## src/rtl/mem_arb_pkg.sv

```systemverilog
// Shared encodings for the core/loader memory arbiter.
// Grant values match the state encoding, so the state register drives grant directly.
package mem_arb_pkg;

    typedef enum logic [1:0] {
        IDLE   = 2'b00,
        BUSY_C = 2'b01,
        BUSY_L = 2'b10
    } state_e;

    localparam logic [1:0] GRANT_NONE   = 2'b00;
    localparam logic [1:0] GRANT_CORE   = 2'b01;
    localparam logic [1:0] GRANT_LOADER = 2'b10;

endpackage

```

## src/rtl/rr_pick2.sv

```systemverilog
// Two-way round-robin picker: req[0] is the core, req[1] the loader.
// On a tie the requester that was not granted last wins.
module rr_pick2
    import mem_arb_pkg::*;
(
    input  logic [1:0] req,
    input  logic       last,   // 1 = loader was granted last
    output logic [1:0] pick
);

    always_comb begin
        // NOTE: assign a default before the case so every path drives pick and no latch is inferred.
        pick = GRANT_NONE;
        case (req)
            2'b01:   pick = GRANT_CORE;
            2'b10:   pick = GRANT_LOADER;
            2'b11:   pick = last ? GRANT_CORE : GRANT_LOADER;
            default: pick = GRANT_NONE;
        endcase
    end

endmodule

```

## src/rtl/mem_arbiter.sv

```systemverilog
// Arbitrates one single-port memory between a core and a loader/DMA engine,
// with round-robin on ties and bounded back-to-back loader bursts under l_lock.
module mem_arbiter
    import mem_arb_pkg::*;
#(
    parameter int MAX_BURST = 8,
    parameter int AW        = 32
) (
    input  logic          clk,
    input  logic          reset,
    input  logic          c_req,
    input  logic          c_we,
    input  logic [AW-1:0] c_addr,
    input  logic [31:0]   c_wdata,
    output logic          c_ready,
    input  logic          l_req,
    input  logic          l_we,
    input  logic [AW-1:0] l_addr,
    input  logic [31:0]   l_wdata,
    input  logic          l_lock,
    output logic          l_ready,
    output logic [31:0]   rdata,
    output logic          mem_en,
    output logic          mem_we,
    output logic [AW-1:0] mem_addr,
    output logic [31:0]   mem_wdata,
    input  logic [31:0]   mem_rdata,
    input  logic          mem_ack,
    output logic [1:0]    grant
);

    localparam int BW = (MAX_BURST > 1) ? $clog2(MAX_BURST) : 1;

    state_e        state_q, state_d;
    logic          mem_en_q, mem_en_d;
    logic [BW-1:0] burst_q, burst_d;
    logic          last_q, last_d;
    logic [1:0]    pick;
    logic          burst_more;

    rr_pick2 u_pick (
        .req  ({l_req, c_req}),
        .last (last_q),
        .pick (pick)
    );

    // The counter saturates at MAX_BURST-1: the ack that would reach MAX_BURST leaves BUSY_L instead.
    assign burst_more = l_lock && l_req && (int'(burst_q) < MAX_BURST - 1);

    always_comb begin
        state_d  = state_q;
        mem_en_d = mem_en_q;
        burst_d  = burst_q;
        last_d   = last_q;
        case (state_q)
            IDLE: begin
                if (pick == GRANT_CORE) begin
                    state_d  = BUSY_C;
                    mem_en_d = 1'b1;
                    last_d   = 1'b0;
                end else if (pick == GRANT_LOADER) begin
                    state_d  = BUSY_L;
                    mem_en_d = 1'b1;
                    last_d   = 1'b1;
                end
            end
            BUSY_C: begin
                if (mem_ack) begin
                    state_d  = IDLE;
                    mem_en_d = 1'b0;
                end
            end
            BUSY_L: begin
                if (mem_ack) begin
                    if (burst_more) begin
                        burst_d = burst_q + BW'(1);
                    end else begin
                        state_d  = IDLE;
                        mem_en_d = 1'b0;
                        burst_d  = '0;
                    end
                end
            end
            default: begin
                state_d  = IDLE;
                mem_en_d = 1'b0;
                burst_d  = '0;
            end
        endcase
    end

    // NOTE: state registers use non-blocking assignments so every flop samples pre-edge values.
    always_ff @(posedge clk or posedge reset) begin
        if (reset) begin
            state_q  <= IDLE;
            mem_en_q <= 1'b0;
            burst_q  <= '0;
            last_q   <= 1'b1;
        end else begin
            state_q  <= state_d;
            mem_en_q <= mem_en_d;
            burst_q  <= burst_d;
            last_q   <= last_d;
        end
    end

    // The owner's command is steered straight through; owners hold it stable until ready.
    always_comb begin
        mem_we    = 1'b0;
        mem_addr  = '0;
        mem_wdata = '0;
        case (state_q)
            BUSY_C: begin
                mem_we    = c_we;
                mem_addr  = c_addr;
                mem_wdata = c_wdata;
            end
            BUSY_L: begin
                mem_we    = l_we;
                mem_addr  = l_addr;
                mem_wdata = l_wdata;
            end
            default: ;
        endcase
    end

    assign mem_en  = mem_en_q;
    assign grant   = state_q;
    assign c_ready = (state_q == BUSY_C) && mem_ack;
    assign l_ready = (state_q == BUSY_L) && mem_ack;
    assign rdata   = (c_ready || l_ready) ? mem_rdata : 32'h0;

endmodule

```

## config.mk

```make
export PLATFORM = asap7
export DESIGN_NAME = mem_arbiter
export DESIGN_NICKNAME = d
export VERILOG_FILES = /design/src/rtl/mem_arb_pkg.sv /design/src/rtl/rr_pick2.sv /design/src/rtl/mem_arbiter.sv
export SDC_FILE = /design/constraint.sdc
export NUM_CORES = 1
export LEC_CHECK = 0
export BUFFER_PORTS_ARGS = -buffer_cell BUFx2_ASAP7_75t_R
export CAP_MARGIN = 20
export CORE_ASPECT_RATIO = 1.4
export CORE_MARGIN = 1.2
export CORE_UTILIZATION = 29
export CORNER = BC
export DETAILED_ROUTE_END_ITERATION = 6
export PLACE_DENSITY = 0.82
export REMOVE_ABC_BUFFERS = 1
export SETUP_SLACK_MARGIN = 50.0
export SLEW_MARGIN = 20
export SYNTH_ARGS = -nofsm -noshare
export SYNTH_HDL_FRONTEND = slang
export SYNTH_SLANG_ARGS = --single-unit
```

## constraint.sdc

```tcl
# times in ps, capacitances in fF
create_clock -name clk -period 215 [get_ports clk]
set_input_delay 32.25 -clock clk [delete_from_list [all_inputs] [get_ports clk]]
set_output_delay 32.25 -clock clk [all_outputs]
set_load 10 [all_outputs]
```

## asap7_excerpts/config.mk

```make
# Excerpt of asap7/config.mk
# A value set with ?= is a default, which the design's own settings replace.
export DONT_USE_CELLS          = *x1p*_ASAP7* *xp*_ASAP7*
export DONT_USE_CELLS          += SDF* ICG*
export PLACE_DENSITY ?= 0.60
export MIN_ROUTING_LAYER       ?= M2
export MIN_CLK_ROUTING_LAYER   ?= M4
export MAX_ROUTING_LAYER       ?= M7
```

## asap7_excerpts/tech.lef

```lef
# Excerpt of asap7/lef/asap7_tech_1x_201209.lef
LAYER M2
  TYPE ROUTING ;
  DIRECTION HORIZONTAL ;
  WIDTH 0.018 ;
  PITCH 0.045 0.036 ;
END M2
LAYER M3
  TYPE ROUTING ;
  DIRECTION VERTICAL ;
  PITCH 0.036 ;
  WIDTH 0.018 ;
END M3
LAYER M4
  TYPE ROUTING ;
  DIRECTION HORIZONTAL ;
  PITCH 0.048 ;
  WIDTH 0.024 ;
END M4
LAYER M5
  TYPE ROUTING ;
  DIRECTION VERTICAL ;
  PITCH 0.048 ;
  WIDTH 0.024 ;
END M5
LAYER M6
  TYPE ROUTING ;
  DIRECTION HORIZONTAL ;
  PITCH 0.064 ;
  WIDTH 0.032 ;
END M6
LAYER M7
  TYPE ROUTING ;
  DIRECTION VERTICAL ;
  PITCH 0.064 ;
  WIDTH 0.032 ;
  TYPE ROUTING ;
  DIRECTION VERTICAL ;
END M7
# Excerpt of asap7/lef/asap7sc7p5t_28_R_1x_220121a.lef
SITE asap7sc7p5t
  CLASS CORE ;
  SIZE 0.054 BY 0.270 ;
END asap7sc7p5t
```

## asap7_excerpts/setRC.tcl

```tcl
# Excerpt of asap7/setRC.tcl
# Resistance in kohm and capacitance in fF, per um of wire. Final timing uses extracted values instead.
set_layer_rc -layer M2 -resistance 4.62311E-02 -capacitance 1.84542E-01
set_layer_rc -layer M3 -resistance 3.63251E-02 -capacitance 1.53955E-01
set_layer_rc -layer M4 -resistance 2.03083E-02 -capacitance 1.89434E-01
set_layer_rc -layer M5 -resistance 1.93005E-02 -capacitance 1.71593E-01
set_layer_rc -layer M6 -resistance 1.18619E-02 -capacitance 1.76146E-01
set_layer_rc -layer M7 -resistance 1.25311E-02 -capacitance 1.47030E-01
set_wire_rc -signal -resistance 3.23151E-02 -capacitance 1.73323E-01
set_wire_rc -clock -resistance 5.13971E-02 -capacitance 1.44549E-01
```

## asap7_excerpts/cells.lib

```liberty
/* Parts of the Liberty data used for synthesis and timing (excerpt, values as in the source).
   Cells: for some kinds of gate, the type with the most total area after synthesis of run 1. It
   also covers part of the worst setup path after layout of run 1. Delay tables are given for some
   arcs of that path, cut to the rows and columns near its slews and loads. Where several tables fit
   an arc's edges, the slowest sets its delay; tables that set no delay on this path are left out.
   Further tables are examples, with their first few index points only. All files have the units and
   conditions of the first. Other cells, attributes and tables are omitted. */
/* asap7/lib/NLDM/asap7sc7p5t_AO_RVT_FF_nldm_211120.lib.gz */
library (asap7sc7p5t_AO_RVT_FF_nldm_211120) {
  delay_model : table_lookup;
  capacitive_load_unit (1,ff);
  leakage_power_unit : "1pW";
  time_unit : "1ps";
  voltage_unit : "1V";
  input_threshold_pct_fall : 50;
  input_threshold_pct_rise : 50;
  nom_temperature : 0;
  nom_voltage : 0.77;
  output_threshold_pct_fall : 50;
  output_threshold_pct_rise : 50;
  slew_lower_threshold_pct_fall : 10;
  slew_lower_threshold_pct_rise : 10;
  slew_upper_threshold_pct_fall : 90;
  slew_upper_threshold_pct_rise : 90;
  operating_conditions (PVT_0P77V_0C) {
    process : 1;
    temperature : 0;
    voltage : 0.77;
  }
  lu_table_template (delay_template_7x7_x1) {
    variable_1 : input_net_transition;
    variable_2 : total_output_net_capacitance;
  }
  power_lut_template (power_template_7x7_x1) {
    variable_1 : input_transition_time;
    variable_2 : total_output_net_capacitance;
  }
  cell (AO22x1_ASAP7_75t_R) {
    area : 0.13122;
    leakage_power () {
      value : 71.8776;
    }
    pin (Y) {
      direction : output;
      function : "(A1 * A2) + (B1 * B2)";
      timing () {
        related_pin : "B1";
        timing_sense : positive_unate;
        timing_type : combinational;
        when : "(!A1 * A2 * B2)";
        cell_fall (delay_template_7x7_x1) {
          index_1 ("40, 80");
          index_2 ("0.72, 1.44");
          values ( \
            "27.6652, 30.0832", \
            "34.9541, 37.4638" \
          );
        }
      }
      internal_power () {
        related_pin : "B2";
        when : "(!A1 * !A2 * B1)";
        rise_power (power_template_7x7_x1) {
          index_1 ("5, 10");
          index_2 ("0.72, 1.44");
          values ( \
            "0.130916, 0.136269", \
            "0.126474, 0.131515" \
          );
        }
      }
    }
    pin (A1) {
      direction : input;
      capacitance : 0.415121;
    }
    pin (A2) {
      direction : input;
      capacitance : 0.451093;
    }
    pin (B1) {
      direction : input;
      capacitance : 0.439486;
    }
    pin (B2) {
      direction : input;
      capacitance : 0.466129;
    }
  }
}
/* asap7/lib/NLDM/asap7sc7p5t_INVBUF_RVT_FF_nldm_220122.lib.gz */
library (asap7sc7p5t_INVBUF_RVT_FF_nldm_211120) {
  lu_table_template (delay_template_7x7_x1) {
    variable_1 : input_net_transition;
    variable_2 : total_output_net_capacitance;
  }
  cell (BUFx12f_ASAP7_75t_R) {
    area : 0.26244;
    pin (Y) {
      direction : output;
      function : "A";
      timing () {
        related_pin : "A";
        timing_sense : positive_unate;
        timing_type : combinational;
        cell_fall (delay_template_7x7_x1) {
          index_1 ("5, 10");
          index_2 ("11.52, 23.04, 46.08");
          values ( \
            "13.9989, 16.9135, 22.1278", \
            "15.603, 18.5397, 23.7199" \
          );
        }
      }
    }
    pin (A) {
      direction : input;
      capacitance : 2.60175;
    }
  }
  cell (BUFx3_ASAP7_75t_R) {
    area : 0.08748;
    leakage_power () {
      value : 130.465;
    }
    pin (Y) {
      direction : output;
      function : "A";
      timing () {
        related_pin : "A";
        timing_sense : positive_unate;
        timing_type : combinational;
        cell_fall (delay_template_7x7_x1) {
          index_1 ("5, 10, 20, 40");
          index_2 ("5.76, 11.52");
          values ( \
            "16.5021, 21.2998", \
            "18.1104, 22.91", \
            "21.196, 26.0084", \
            "26.0286, 30.9357" \
          );
        }
      }
    }
    pin (A) {
      direction : input;
      capacitance : 0.693513;
    }
  }
}
/* asap7/lib/NLDM/asap7sc7p5t_SIMPLE_RVT_FF_nldm_211120.lib.gz */
library (asap7sc7p5t_SIMPLE_RVT_FF_nldm_250407) {
  lu_table_template (delay_template_7x7) {
    variable_1 : input_net_transition;
    variable_2 : total_output_net_capacitance;
  }
  power_lut_template (power_template_7x7) {
    variable_1 : input_transition_time;
    variable_2 : total_output_net_capacitance;
  }
  cell (AND2x2_ASAP7_75t_R) {
    area : 0.08748;
    cell_leakage_power : 91.3895;
    leakage_power () {
      value : 91.3895;
    }
    pin (Y) {
      direction : output;
      function : "(A * B)";
      internal_power () {
        related_pin : "B";
        rise_power (power_template_7x7) {
          index_1 ("5, 10, 20");
          index_2 ("1.44, 2.88, 5.76");
          values ( \
            "0.577474, 0.596758, 0.615319", \
            "0.568742, 0.585598, 0.606037", \
            "0.557753, 0.568179, 0.590072" \
          );
        }
      }
    }
    pin (A) {
      direction : input;
      capacitance : 0.565527;
    }
    pin (B) {
      direction : input;
      capacitance : 0.577011;
    }
  }
  cell (AND2x4_ASAP7_75t_R) {
    area : 0.1458;
    pin (Y) {
      direction : output;
      function : "(A * B)";
      timing () {
        related_pin : "B";
        timing_sense : positive_unate;
        timing_type : combinational;
        cell_fall (delay_template_7x7) {
          index_1 ("20, 40, 80");
          index_2 ("2.88, 5.76");
          values ( \
            "18.1853, 20.4022", \
            "22.8465, 25.1844", \
            "29.4255, 31.9446" \
          );
        }
      }
    }
    pin (A) {
      direction : input;
      capacitance : 1.12829;
    }
    pin (B) {
      direction : input;
      capacitance : 1.0873;
    }
  }
}
/* asap7/lib/NLDM/asap7sc7p5t_SEQ_RVT_FF_nldm_220123.lib */
library (asap7sc7p5t_SEQ_RVT_FF_nldm_220123) {
  lu_table_template (delay_template_7x7) {
    variable_1 : input_net_transition;
    variable_2 : total_output_net_capacitance;
  }
  cell (DFFASRHQNx1_ASAP7_75t_R) {
    area : 0.37908;
    leakage_power () {
      value : 190.671;
    }
    pin (QN) {
      direction : output;
      function : "IQN";
      timing () {
        related_pin : "CLK";
        timing_sense : non_unate;
        timing_type : rising_edge;
        cell_fall (delay_template_7x7) {
          index_1 ("5, 10, 20");
          index_2 ("2.88, 5.76");
          values ( \
            "46.7566, 56.3899", \
            "48.2945, 57.9249", \
            "51.0991, 60.73" \
          );
        }
      }
    }
    pin (CLK) {
      direction : input;
      capacitance : 0.503152;
    }
    pin (D) {
      direction : input;
      capacitance : 0.623429;
    }
    pin (RESETN) {
      direction : input;
      capacitance : 0.802909;
    }
    pin (SETN) {
      direction : input;
      capacitance : 1.16446;
    }
    ff (IQN,IQNN) {
      clear : "!SETN";
      clocked_on : "CLK";
      next_state : "!D";
      preset : "!RESETN";
    }
  }
}
```

# == Word-level counts from Yosys, hierarchy flattened ==
# Index checks and enable logic that the tools add are counted.
# totals
in_bits,168
out_inout_bits,102
regBits,7
# classes
addsub,1
n_lt_le_gt_ge,1
n_reduce_logical,11
n_mux,22
eq_ne,11
bitwise_logic,1
# ops
op,n
32-bit case mux with 2 select lines,2
32-bit two-way mux,1
2-bit two-way mux,6
2-bit case mux with 3 select lines,2
"2-bit == test, second input constant",4
"2-bit by 1-bit == test with 1-bit output, second input constant",3
1-bit two-way mux,6
3-bit two-way mux,2
"2-bit inequality test, second input constant",3
3-bit case mux with 2 select lines,1
1-bit logical AND,4
2-bit AND reduction,2
4-bit AND reduction,1
"3-bit by 1-bit adder with 3-bit output, second input constant",1
"3-bit < comparator, second input constant",1
"3-bit inequality test, second input constant",1
1-bit case mux with 3 select lines,1
2-bit logical NOT,1
1-bit case mux with 2 select lines,1
2-bit nonzero test,1
2-bit OR reduction,1
1-bit logical OR,1
1-bit inverter,1

# == Depth between registers and ports, before layout ==
# Gate-level depths: netlist of run 1.
# depth
ltp_word,6
depth_mapped,5

# == Cells and area by module ==
# A second synthesis of run 1 with hierarchy kept.
# hier_totals
hier_cells,169
hier_area_um2,20.150
# modules_own_cells
module,instances,cells_per_inst,area_per_inst_um2
mem_arbiter,1,166,19.873
rr_pick2,1,3,0.277

# == Least setup slack after synthesis of run 1 ==
# OpenSTA, ideal clock, no wires.
# synth_path
kind,register to output
start,reg state_q[1] (netlist: grant[1])
end,out mem_addr[12]
path_stages_with_launch,6
n_path_buf,2
arrival_ps,174.6
t_required_ps,182.8
path_slack_ps,8.2
cell_sequence,DFFASRHQNx1 INVx4 AND2x4 BUFx6f BUFx3 AO22x1
# synth_via
elab_chain_cells,2
# synth_lines
item,line_no,text
from (decl),mem_arbiter.sv:34,"state_e state_q, state_d;"
from (signal assigned),mem_arbiter.sv:100,state_q <= state_d;
2-bit == test or 2-bit by 1-bit == test with 1-bit output (tied branches),mem_arbiter.sv:112,case (state_q)
32-bit case mux with 2 select lines *,mem_arbiter.sv:112,
to (decl),mem_arbiter.sv:25,"output logic [AW-1:0] mem_addr,"
# Mark *: on every way between the ends. The rest lies on a longest branch, timed or not.

# == Final worst setup path of run 1 ==
# layout_path
start,reg state_q[0] (netlist: grant[0])
end,out mem_addr[30]
# Same word-level chain as after synthesis.

# == The excerpt's cells in the synthesized netlist of run 1 ==
# synth_cells_by_type
cell_type,n,total_area_um2
AO22x1,51,6.692
AND2x2,33,2.887
DFFASRHQNx1,7,2.654
BUFx3,11,0.962
AND2x4,2,0.292
types not in the excerpt (18),55,5.672
all cells,159,19.158

# == Worst setup path after layout of run 1, arc by arc ==
# Extracted parasitics: loads include the wires, and delays are computed at the effective capacitance, not at the whole load.
# layout_launch
kind,register to output
launch_clock_arrival_ps,27.4
# layout_path_arcs
cell_type,pins,edges,wire_delay_in_ps,input_slew_ps,fanout,load_cap_fF,arc_delay_ps
DFFASRHQNx1,CLK to QN,rise to fall,0.0,11.1,3,5.40,56.8
AND2x4,B to Y,fall to fall,0.4,40.5,3,4.06,23.8
BUFx12f,A to Y,fall to fall,0.1,9.7,66,43.03,17.3
AO22x1,B1 to Y,fall to fall,17.0,57.4,1,1.15,32.3
BUFx3,A to Y,fall to fall,0.1,11.4,1,10.77,21.4
# layout_capture
arrival_ps,198.7
t_required_ps,182.8
path_slack_ps,-16.0

==> results of run 1 <==
state kept, by name, indices dropped and copies added, names as in the netlist:
register  cells
last_q        1
mem_en        1
burst_q       3
grant         2
Yosys cell counts:
master | n | area [um2]
BUFx2 | 4 | 0.292
AO21x1 | 6 | 0.525
DFFASRHQNx1 | 7 | 2.65
AND3x1 | 4 | 0.350
AND2x4 | 2 | 0.292
INVx5 | 1 | 0.102
TIEHIx1 | 1 | 0.0437
OA21x2 | 3 | 0.306
AND2x2 | 33 | 2.89
AND4x1 | 3 | 0.306
INVx4 | 1 | 0.0875
BUFx3 | 11 | 0.962
AO21x2 | 1 | 0.102
NOR3x1 | 1 | 0.160
AOI21x1 | 1 | 0.117
BUFx6f | 2 | 0.292
AO22x2 | 14 | 2.04
OR3x1 | 2 | 0.175
AO222x2 | 1 | 0.175
INVx1 | 8 | 0.350
MAJx2 | 1 | 0.131
AO22x1 | 51 | 6.69
OA211x2 | 1 | 0.117
layer usage:
layer	track usage, %	share of wire [%]	vias to the layer above
M3	25.6	42	427
M6	0	0	2
M4	10.7	18	175
M7	0	0	-
M5	11.3	15	4
M1	-	-	1160
M2	22.2	25	1561
power groups by stage:
stage / sequential (uW) / clock, uW / combinational, uW
after floorplan: 97.9 / 0 / 1430
after global placement: 93.3 / 0 / 1920
after detailed placement: 94.1 / 0 / 1930
after CTS: 93.2 / 43.9 / 2250
after global routing: 94.5 / 45.9 / 2440
final: 93.1 / 43.7 / 2400
cell type report:
cell class,instances,area (um2)
timing repair buffer,284,27.8
inverter,10,0.539
fill,300,14.6
multi-input combinational,125,16.0
tap,70,2.04
tie,7,0.306
clock buffer,4,0.292
sequential,7,2.65
worst paths after layout:
path | startpoint | endpoint | slack [ps] | depth (start not counted)
worst max-delay path | grant[0]$_DFFE_PP0P_ | mem_addr[30] | -16 | 4
worst min-delay path | reset | burst_q[1]$_DFFE_PP0P_ | 13 | 2
worst max register to register | grant[1]$_DFFE_PP0P_ | burst_q[1]$_DFFE_PP0P_ | 41 | 6
worst min register to register | last_q$_DFFE_PP1P_ | last_q$_DFFE_PP1P_ | 41 | 1
max in group asynchronous | reset | last_q$_DFFE_PP1P_ | 174 | 2
min in group clk | mem_ack | burst_q[0]$_DFFE_PP0P_ | 37 | 3
kinds of logic after synthesis:
kind of cell	Yosys count	synth area share, %
compound gates	78	52.6
simple gates	45	21.8
buf+inv	27	10.9
flops	7	13.9
fa+ha+maj	1	0.685
other cells	1	0.228
metrics by stage:
| stage | setup TNS, ps | hold slack, ps | area [um2] | utilization [%] |
|---|---|---|---|---|
| floorplan | -806 | 29.6 | 17.9 | - |
| global placement | 0 | 40.7 | 40.3 | 62.7 |
| detailed placement | 0 | 40.7 | 40.3 | 62.7 |
| CTS | -162 | 13.0 | 47.2 | 73.4 |
| global route | -989 | 13.9 | 49.7 | 77.3 |
| finish | -794 | 13.4 | 49.7 | 77.3 |
worst reg2reg max path, stage delays in order, from the launching register on:
cell,delay [ps]
DFFASRHQNx1,55
INVx4,10
BUFx3,14
BUFx6f,13
AND4x2,32
AND4x1,25
AO21x2,13
what timing repair did:
item,4_1_cts,5_1_grt
pin swaps,5,16
setup buffers,5,2
endpoints found under the setup margin,99,103
cloned,3,0
gates resized for setup,202,48
==> results.md, run 1 <==
- Status: complete, but fails checks
- Max-cap violations: 0
- HP Class: in2async
- Largest vdd supply drop: 12,300 uV
- Drt drc: 0
- Synth Instances: 159
- Logic pwr share: 94.6%
- PwrDens: 51,100 nW/um2
- I/O pin count: 270
- Layout Cells excl Fill: 507
- WP buf/inv: 2
- Clock share of power: 1.7%
- Lkg Pwr: 0.0361 uW
- Clk root buf: BUFx2
- Crit-path max FO: 66
- Worst-path clk slew: 12 ps
- CTS tree: done
- Cell Int Power: 1040 uW
- Cell Area, Synth: 19.2 um2
- Post-synthesis sequential area ratio: 13.9%
- Psw: 1500 uW
- GRT Residual Overflow: 0
- Via-per-instance ratio: 6.57
- CP max stage cell: DFFASRHQNx1
- Final hold vios: 0
- ANT nets after route: 0
- Clock sink count: 7
- First-iteration detailed-routing DRC count: 48
- Seq cells post-synth: 7
- Placed insts: 493
- Failing checks: negative setup slack
- Core area: 64.3 um2
- WL M2: 354 um
- Final worst-path setup slack: -16.0 ps
- Cell variety after synth: 23
- Die height: 12.0 um
- DR vias: 3,329
- CP cell instances: AND2x4, BUFx12f, AO22x1, BUFx3
- Hpwl dp: 1070 um
- Crit end category: output port
- Final Max Slew Viols: 0
- # nets final: 606
- Largest net degree at the start of global routing: 67
- Final Cycle Share: 107%
- Worst-Skew Late Latency: 28 ps
- ANT cells: 0
- Required @ worst endpoint: 183 ps
- Die W: 9.27 um
- Routed M4 length: 256 um
- Initial Util: 29.8%
- Max_slew headroom: 81.0%
- Syn_area_per_cell: 0.120 um2
- Dpl ws: 11.5 ps
- DIE AREA: 111 um2
- YS warnings: 1
- Largest stage delay, worst path: 57 ps
- Fraction of layout cells with a size suffix above 1: 83.8%
- Crit Path Category: reg2out
- Fin crit period: 231 ps
- Routed wire length: 1420 um
- Design Power: 2540 uW
- Element type at the critical path start: flip-flop
- Sequential Power Share: 3.7%
- M3 wire len: 601 um
- H-Tree Level Count: 1
- Unrepaired setup endpoints after global routing: true
- Transition time of the tightest slew-check pin: 60.9 ps
- First-pass GRT wire length: 1900 um
- Largest delay share family, worst path: flip-flops
- CP arrival: 199 ps
- Most frequent cells in the layout: 172 x BUFx2, 69 x BUFx3, 33 x AO22x1
- Clock Skew: 1.58 ps
- Routability Congestion: 0.642
- Max clock buf depth: 2
- DRT Pass-1 Iters: 4
- Setup violations, final: 93
- Maximum operating frequency: 4330 MHz
- Area Growth Syn to Fin: 159%
- Total GRT Usage: 14.0%
- Hold Buf Count CTS: 0
- Sw Share: 59.0%
- Port buffer count: 269
- WL per Instance: 2.80 um
- Cts bufs inserted: 3
- Placement row count: 35
- Most common cell after layout, fill and taps aside: BUFx2
- Vias in the first global route: 3,083
Power figures use the tool's default switching activity.
==> run 2: changes to the inputs <==
- CELL_PAD_IN_SITES_DETAIL_PLACEMENT: unset -> 0
- CELL_PAD_IN_SITES_GLOBAL_PLACEMENT: unset -> 1
- CORE_UTILIZATION: 29 -> 18
- CTS_BUF_LIST: unset -> BUFx8_ASAP7_75t_R
- PLACE_DENSITY: 0.82 -> unset
- PLACE_DENSITY_LB_ADDON: unset -> 0.1
==> results.md, run 2 (synthesized netlist as in run 1, its figures left out) <==
- Fillers: 501 (+67%)
- Hold Buf Count CTS: 0 (unchanged)
- M3 wire len: 585 um (-2.7%)
- Max reg flops: 3 (unchanged)
- Fin util: 54.4% (-23 points)
- Die height: 14.6 um (+22%)
- Max clock buf depth: 2 (unchanged)
- First-pass GRT wire length: 1870 um (-1.4%)
- Routed M4 length: 231 um (-9.8%)
- Transition time of the tightest slew-check pin: 82.6 ps (+21.7 ps)
- R2R Setup Slk: 40 ps (-2 ps)
- Failing checks: negative setup slack
- Placement row count: 44 (+26%)
- Unrepaired setup endpoints after global routing: true
- Seq. cell area: 2.65 um2 (unchanged)
- Reg with most FFs: burst_q
- Vias in the first global route: 2,946 (-4.4%)
- Routability Congestion: 0.592 (-7.8%)
- Max-cap violations: 0 (unchanged)
- CP arrival: 210 ps (+11 ps)
- Max_slew headroom: 74.2% (-6.8 points)
- ANT cells: 0 (unchanged)
- Maximum operating frequency: 4130 MHz (-4.6%)
- Clk root buf: BUFx8
- Final worst-path setup slack: -27.0 ps (-11.0 ps)
- Most frequent cells in the layout: 168 x BUFx2, 86 x BUFx6f, 65 x AO22x2
- Hpwl dp: 1110 um (+3.8%)
- Final Max Slew Viols: 0 (unchanged)
- Status: complete, but fails checks
- Worst-path clk slew: 8 ps (-4 ps)
- Port buffer count: 269 (unchanged)
- Largest net degree at the start of global routing: 67 (unchanged)
- Clock Skew: 0.733 ps (-0.844 ps)
- Final Cycle Share: 113% (+5.1 points)
- PwrDens: 52,900 nW/um2 (+3.6%)
- Most common cell after layout, fill and taps aside: BUFx2
- WL M2: 384 um (+8.5%)
- Fraction of layout cells with a size suffix above 1: 91.1% (+7.4 points)
- Setup violations, final: 92 (-1.1%)
- I/O pin count: 270 (unchanged)
- GRT Residual Overflow: 0 (unchanged)
- Drt drc: 0 (unchanged)
- ANT nets after route: 0 (unchanged)
- Largest vdd supply drop: 12,300 uV (-0.18%)
- Core area: 103 um2 (+60%)
- Clock sink count: 7 (unchanged)
- Area of the multi-input gates: 16.7 um2 (+3.8%)
- Final hold vios: 0 (unchanged)
- Lkg Pwr: 0.0436 uW (+21%)
- Element type at the critical path start: flip-flop
- Total GRT Usage: 9.40% (-4.6 points)
- Cts bufs inserted: 3 (unchanged)
- Area Growth Syn to Fin: 191%
- Routed wire length: 1370 um (-3.4%)
- DIE AREA: 162 um2 (+46%)
- Crit end category: output port
- DRT Pass-1 Iters: 4 (unchanged)
- # nets final: 608 (+0.33%)
- Via-per-instance ratio: 5.95 (-9.4%)
- Fin crit period: 242 ps (+11.0 ps)
- DR vias: 3,134 (-5.9%)
- Initial Util: 18.7% (-11 points)
- Die W: 11.1 um (+20%)
- Dpl ws: 7.79 ps (-3.68 ps)
- HP Class: in2async
- Crit Path Category: reg2out
- H-Tree Level Count: 1 (unchanged)
- First-iteration detailed-routing DRC count: 57 (+19%)
- WL per Instance: 2.61 um (-7.1%)
- Worst-Skew Late Latency: 32 ps (+4 ps)
- Crit-path max FO: 66 (unchanged)
- Hold WS: 9.78 ps (-3.62 ps)
- Required @ worst endpoint: 183 ps (about the same)
- CTS tree: done
==> run 2: cell count changes in the layout (fill, tap and decap cells not counted), moves of 3 or more <==
cell and delta:
AND2x2 -4, AND2x4 +4, AO22x1 -33, AO22x2 +33, BUFx2 -4, BUFx3 -63, BUFx6f +65, BUFx8 +3
==> run 2: critical path, stage by stage, from the launching register on <==
cell,delay (ps)
DFFASRHQNx1,56
INVx4,8
AND2x4,17
BUFx16f,17
AO22x2,37
BUFx6f,17
==> run 2: power breakdown <==
part	switching, uW	internal [uW]	leakage [uW]
logic	1520	1250	0.0423
registers	18.4	70.4	0.000775
clock network	21.5	63.8	0.000473
total	1560	1390	0.0436
==> run 2: layout make-up <==
| type | instances | share of cell area [%] |
|---|---|---|
| flip-flops and latches | 7 | 4.76 |
| clock inverters | 1 | 0.0784 |
| repair buffers | 287 | 58.3 |
| clock buffers | 3 | 0.941 |
| well taps | 88 | 4.60 |
| tie cells | 7 | 0.549 |
| inverters | 10 | 0.967 |
| multi-input cells | 124 | 29.8 |
==> run 2: what timing repair did <==
item                                    4_1_cts  5_1_grt
cloned                                        3        0
pin swaps                                    53       77
setup buffers                                 4        5
endpoints found under the setup margin       99      103
gates resized for setup                     257      170
==> run 2: routing by layer <==
| layer | share of wire [%] | track usage [%] |
|---|---|---|
| M6 | 0 | 0 |
| M4 | 17 | 7.21 |
| M7 | 0 | 0 |
| M2 | 28 | 15.8 |
| M3 | 43 | 17.4 |
| M5 | 13 | 6.12 |
==> run 2: path summary, 6_finish.rpt <==
| check | start | to | cells after the start |
|---|---|---|---|
| worst min register to register | last_q$_DFFE_PP1P_ | last_q$_DFFE_PP1P_ | 1 |
| worst min-delay path | reset | mem_en$_DFFE_PP0P_ | 2 |
| min in group clk | mem_ack | burst_q[0]$_DFFE_PP0P_ | 3 |
| worst max-delay path | grant[1]$_DFFE_PP0P_ | mem_addr[4] | 5 |
| worst max register to register | grant[1]$_DFFE_PP0P_ | burst_q[1]$_DFFE_PP0P_ | 6 |
| max in group asynchronous | reset | last_q$_DFFE_PP1P_ | 2 |
==> run 2: per-stage QoR <==
| step | area [um2] | setup TNS (ps) | std cells | total power, uW |
|---|---|---|---|---|
| 6_report | 55.8 | -1446 | 527 | 2950 |
| 5_1_grt | 55.8 | -1689 | 527 | 3010 |
| 4_1_cts | 49.8 | -1155 | 522 | 2540 |
| 3_5_place_dp | 40.8 | 0 | 511 | 2020 |
| 3_3_place_gp | 40.8 | 0 | 511 | 2030 |
| 2_1_floorplan | 17.9 | -806 | 148 | 1520 |
==> run 3: changes to the inputs <==
- RECOVER_POWER: unset -> 50
- SYNTH_HIERARCHICAL: unset -> 1
- SYNTH_MINIMUM_KEEP_SIZE: unset -> 0
==> results.md, run 3 <==
- Status: complete, but fails checks
- Failing checks: negative setup slack
- Critical Path Sink: rdata[17]
- Port buffer count: 269 (unchanged)
- Synth Instances: 169 (+6.3%)
- Max_slew headroom: 84.9% (+11 points)
- Clock Skew: 0.588 ps (-0.145 ps)
- Fraction of layout cells with a size suffix above 1: 91.1% (about the same)
- Die W: 11.3 um (+2.0%)
- Die height: 14.9 um (+2.1%)
- Element type at the critical path start: flip-flop
- Most Crowded Layer GR: M2
- Post-synth top area share: 38.4% (+3.5 points)
- Worst R2R Path Depth: 8 (+2)
- PwrDens: 48,500 nW/um2 (-8.2%)
- Placed insts: 521 (+2.0%)
- Lkg Pwr: 0.0457 uW (+4.8%)
- Routed wire length: 1440 um (+5.2%)
- First-pass GRT wire length: 1990 um (+6.2%)
- Cell Int Power: 1360 uW (-1.9%)
- Max clock buf depth: 2 (unchanged)
- Psw: 1470 uW (-6.3%)
- Required @ worst endpoint: 183 ps (about the same)
- YS warnings: 33 (+32)
- Total GRT Usage: 9.51% (+0.12 points)
- M4 global-route usage: 5.55% (-1.7 points)
- Max-cap violations: 0 (unchanged)
- Worst-Skew Late Latency: 32 ps (about the same)
- Hold Buf Count CTS: 0 (unchanged)
- Syn_area_per_cell: 0.119 um2 (-1.0%)
- Hpwl dp: 1100 um (-0.52%)
- R2R Setup Slk: 14 ps (-26 ps)
- Cell with the most instances after synthesis: AO22x1
- Final hold vios: 0 (unchanged)
- Unrepaired setup endpoints after global routing: true
- Clock share of power: 3.1% (+0.2 points)
- Cell variety after synth: 27 (+17%)
- Commonest cells in the netlist: 59 x AO22x1, 35 x AND2x2, 8 x AO21x1, 8 x INVx1
- ANT nets after route: 0 (unchanged)
- Largest net degree at the start of global routing: 39 (-42%)
- Worst-path clk slew: 8 ps (about the same)
- M3 usage: 16.7% (-0.72 points)
- Reg with most FFs: burst_q
- Crit-path max FO: 8 (-88%)
- M3 wire len: 574 um (-1.9%)
- First-iteration detailed-routing DRC count: 67 (+18%)
- Maximum operating frequency: 4540 MHz (+9.9%)
- Predominant post-synthesis flop cell: DFFASRHQNx1
- Routability Congestion: 0.578 (-2.3%)
- Async S/R FF share, synth: 100% (unchanged)
- Final Max Slew Viols: 0 (unchanged)
- Crit Path Category: reg2out
- Synth area leader: AO22x1
- Drt drc: 0 (unchanged)
- Final worst-path setup slack: -5.13 ps (+21.9 ps)
- CTS tree: done
- Transition time of the tightest slew-check pin: 48.2 ps (-34.4 ps)
- WL M2: 440 um (+15%)
- Initial Util: 18.7% (+0.062 points)
- Clk root buf: BUFx8
- CP arrival: 188 ps (-22 ps)
- Setup violations, final: 32 (-65%)
- GR Util M2: 17.4% (+1.6 points)
- # nets final: 630 (+3.6%)
- R2r startpoint: grant[0]$_DFFE_PP0P_
- Worst flop-to-flop path endpoint: burst_q[2]$_DFFE_PP0P_
- Final Cycle Share: 102% (-10 points)
- Post-synthesis sequential area ratio: 13.2% (-0.68 points)
- Fin crit period: 220 ps (-21.9 ps)
- HP Class: in2async
- Max reg flops: 3 (unchanged)
- Area Growth Syn to Fin: 189%
- H-Tree Level Count: 1 (unchanged)
- Sw Share: 51.8% (-1.1 points)
- Logic pwr share: 93.8% (-0.3 points)
- Largest vdd supply drop: 9200 uV (-25%)
- Core area: 108 um2 (+4.8%)
- CP startpoint: grant[1]$_DFFE_PP0P_
- Synth area leaders: AO22x1 38%, AND2x2 15%, DFFASRHQNx1 13%
- I/O pin count: 270 (unchanged)
- Vias in the first global route: 3,199 (+8.6%)
- Via-per-instance ratio: 6.01 (+1.1%)
- Cell Area, Synth: 20.2 um2 (+5.2%)
- DIE AREA: 169 um2 (+4.2%)
- Cts bufs inserted: 3 (unchanged)
- Sequential Power Share: 3.1% (about the same)
- DRT Pass-1 Iters: 3 (-1)
- WL per Instance: 2.62 um (+0.59%)
- Most common cell after layout, fill and taps aside: BUFx2
- ANT cells: 0 (unchanged)
- Seq cells post-synth: 7 (unchanged)
- Most frequent cells in the layout: 169 x BUFx2, 99 x BUFx6f, 65 x AO22x2
- Placement row count: 45 (+2.3%)
- DR vias: 3,313 (+5.7%)
- Clock sink count: 7 (unchanged)
- GRT Residual Overflow: 0 (unchanged)
- Routed M4 length: 231 um (unchanged)
- Design Power: 2830 uW (-4.2%)
- Layout Cells excl Fill: 551 (+4.6%)
- Crit end category: output port
-- run 3: cell types whose count changed after synthesis, sizes merged, moves of 2 or more --
| cell | previous run | this run |
|---|---|---|
| AND3 | 4 | 2 |
| AND5 | 0 | 2 |
| AO21 | 7 | 9 |
| BUF | 17 | 19 |
| OAI21 | 0 | 3 |
-- run 3: power by group through the flow --
| stage | registers [uW] | logic [uW] | clock network (uW) |
|---|---|---|---|
| 2_1_floorplan | 99.5 | 1300 | 0 |
| 3_3_place_gp | 98.0 | 1760 | 0 |
| 3_5_place_dp | 98.7 | 1750 | 0 |
| 4_1_cts | 87.7 | 2540 | 86.8 |
| 5_1_grt | 89.0 | 2710 | 88.9 |
| 6_report | 87.7 | 2650 | 86.8 |
-- run 3: metal layers --
| metal | part of all wire, % | vias to the layer above |
|---|---|---|
| M1 | - | 1219 |
| M2 | 30 | 1602 |
| M3 | 40 | 340 |
| M4 | 16 | 152 |
| M5 | 14 | 0 |
| M6 | 0 | 0 |
| M7 | 0 | - |
-- run 3: cells by family (layout without fill, tap and decap cells) --
group / count (synthesis) / count (layout) / synth area share (%)
AO/OA/AOI/OAI: 85 / 85 / 52.8
XOR/XNOR: 2 / 2 / 1.59
other: 1 / 7 / 0.217
AND/OR/NAND/NOR: 44 / 45 / 20.0
buffers and inverters: 30 / 315 / 12.2
flip-flops: 7 / 7 / 13.2
-- run 3: per-stage QoR --
| step | utilization [%] | TNS (ps) | setup WS [ps] | hold WS [ps] | area [um2] |
|---|---|---|---|---|---|
| 3_5_place_dp | 38.5 | 0 | 4.58 | 41.8 | 41.5 |
| 4_1_cts | 52.1 | -34.5 | -2.81 | 9.92 | 56.1 |
| 5_1_grt | 54.1 | -397 | -10.3 | 11.0 | 58.2 |
| 2_1_floorplan | - | -1730 | -27.5 | 29.6 | 18.5 |
| 6_report | 54.1 | -119 | -5.13 | 9.00 | 58.2 |
| 3_3_place_gp | 38.5 | 0 | 6.95 | 41.5 | 41.5 |
-- run 3: cell type report --
type / instances / area (um2)
Clock buffer: 3 / 0.525
Sequential cell: 7 / 2.65
Fill cell: 575 / 49.4
Clock inverter: 1 / 0.0437
Tap cell: 90 / 2.62
Timing Repair Buffer: 300 / 33.9
Tie cell: 7 / 0.306
Inverter: 11 / 0.583
Multi-Input combinational cell: 132 / 17.6
-- run 3: timing repair --
action | 4_1_cts | 5_1_grt
pin swaps | 23 | 20
setup endpoints to repair | 102 | 106
resized for setup | 413 | 44
gates cloned | 14 | 2
setup buffers | 8 | 2
-- run 3: worst min path at each step --
stage,to,from,cells after the start,slack (ps)
floorplan,burst_q[0]$_DFFE_PP0P_,reset,1,30
global placement,burst_q[1]$_DFFE_PP0P_,reset,2,42
detailed placement,burst_q[1]$_DFFE_PP0P_,reset,2,42
CTS,burst_q[1]$_DFFE_PP0P_,reset,2,10
global route,burst_q[1]$_DFFE_PP0P_,reset,2,11
finish,burst_q[1]$_DFFE_PP0P_,reset,2,9
-- run 3: critical path: stages (launching register included) --
cell and delay, ps:
DFFASRHQNx1 42, BUFx3 16, XNOR2x2 28, NOR2x2 16, BUFx6f 20, AND2x4 17, BUFx12f 14
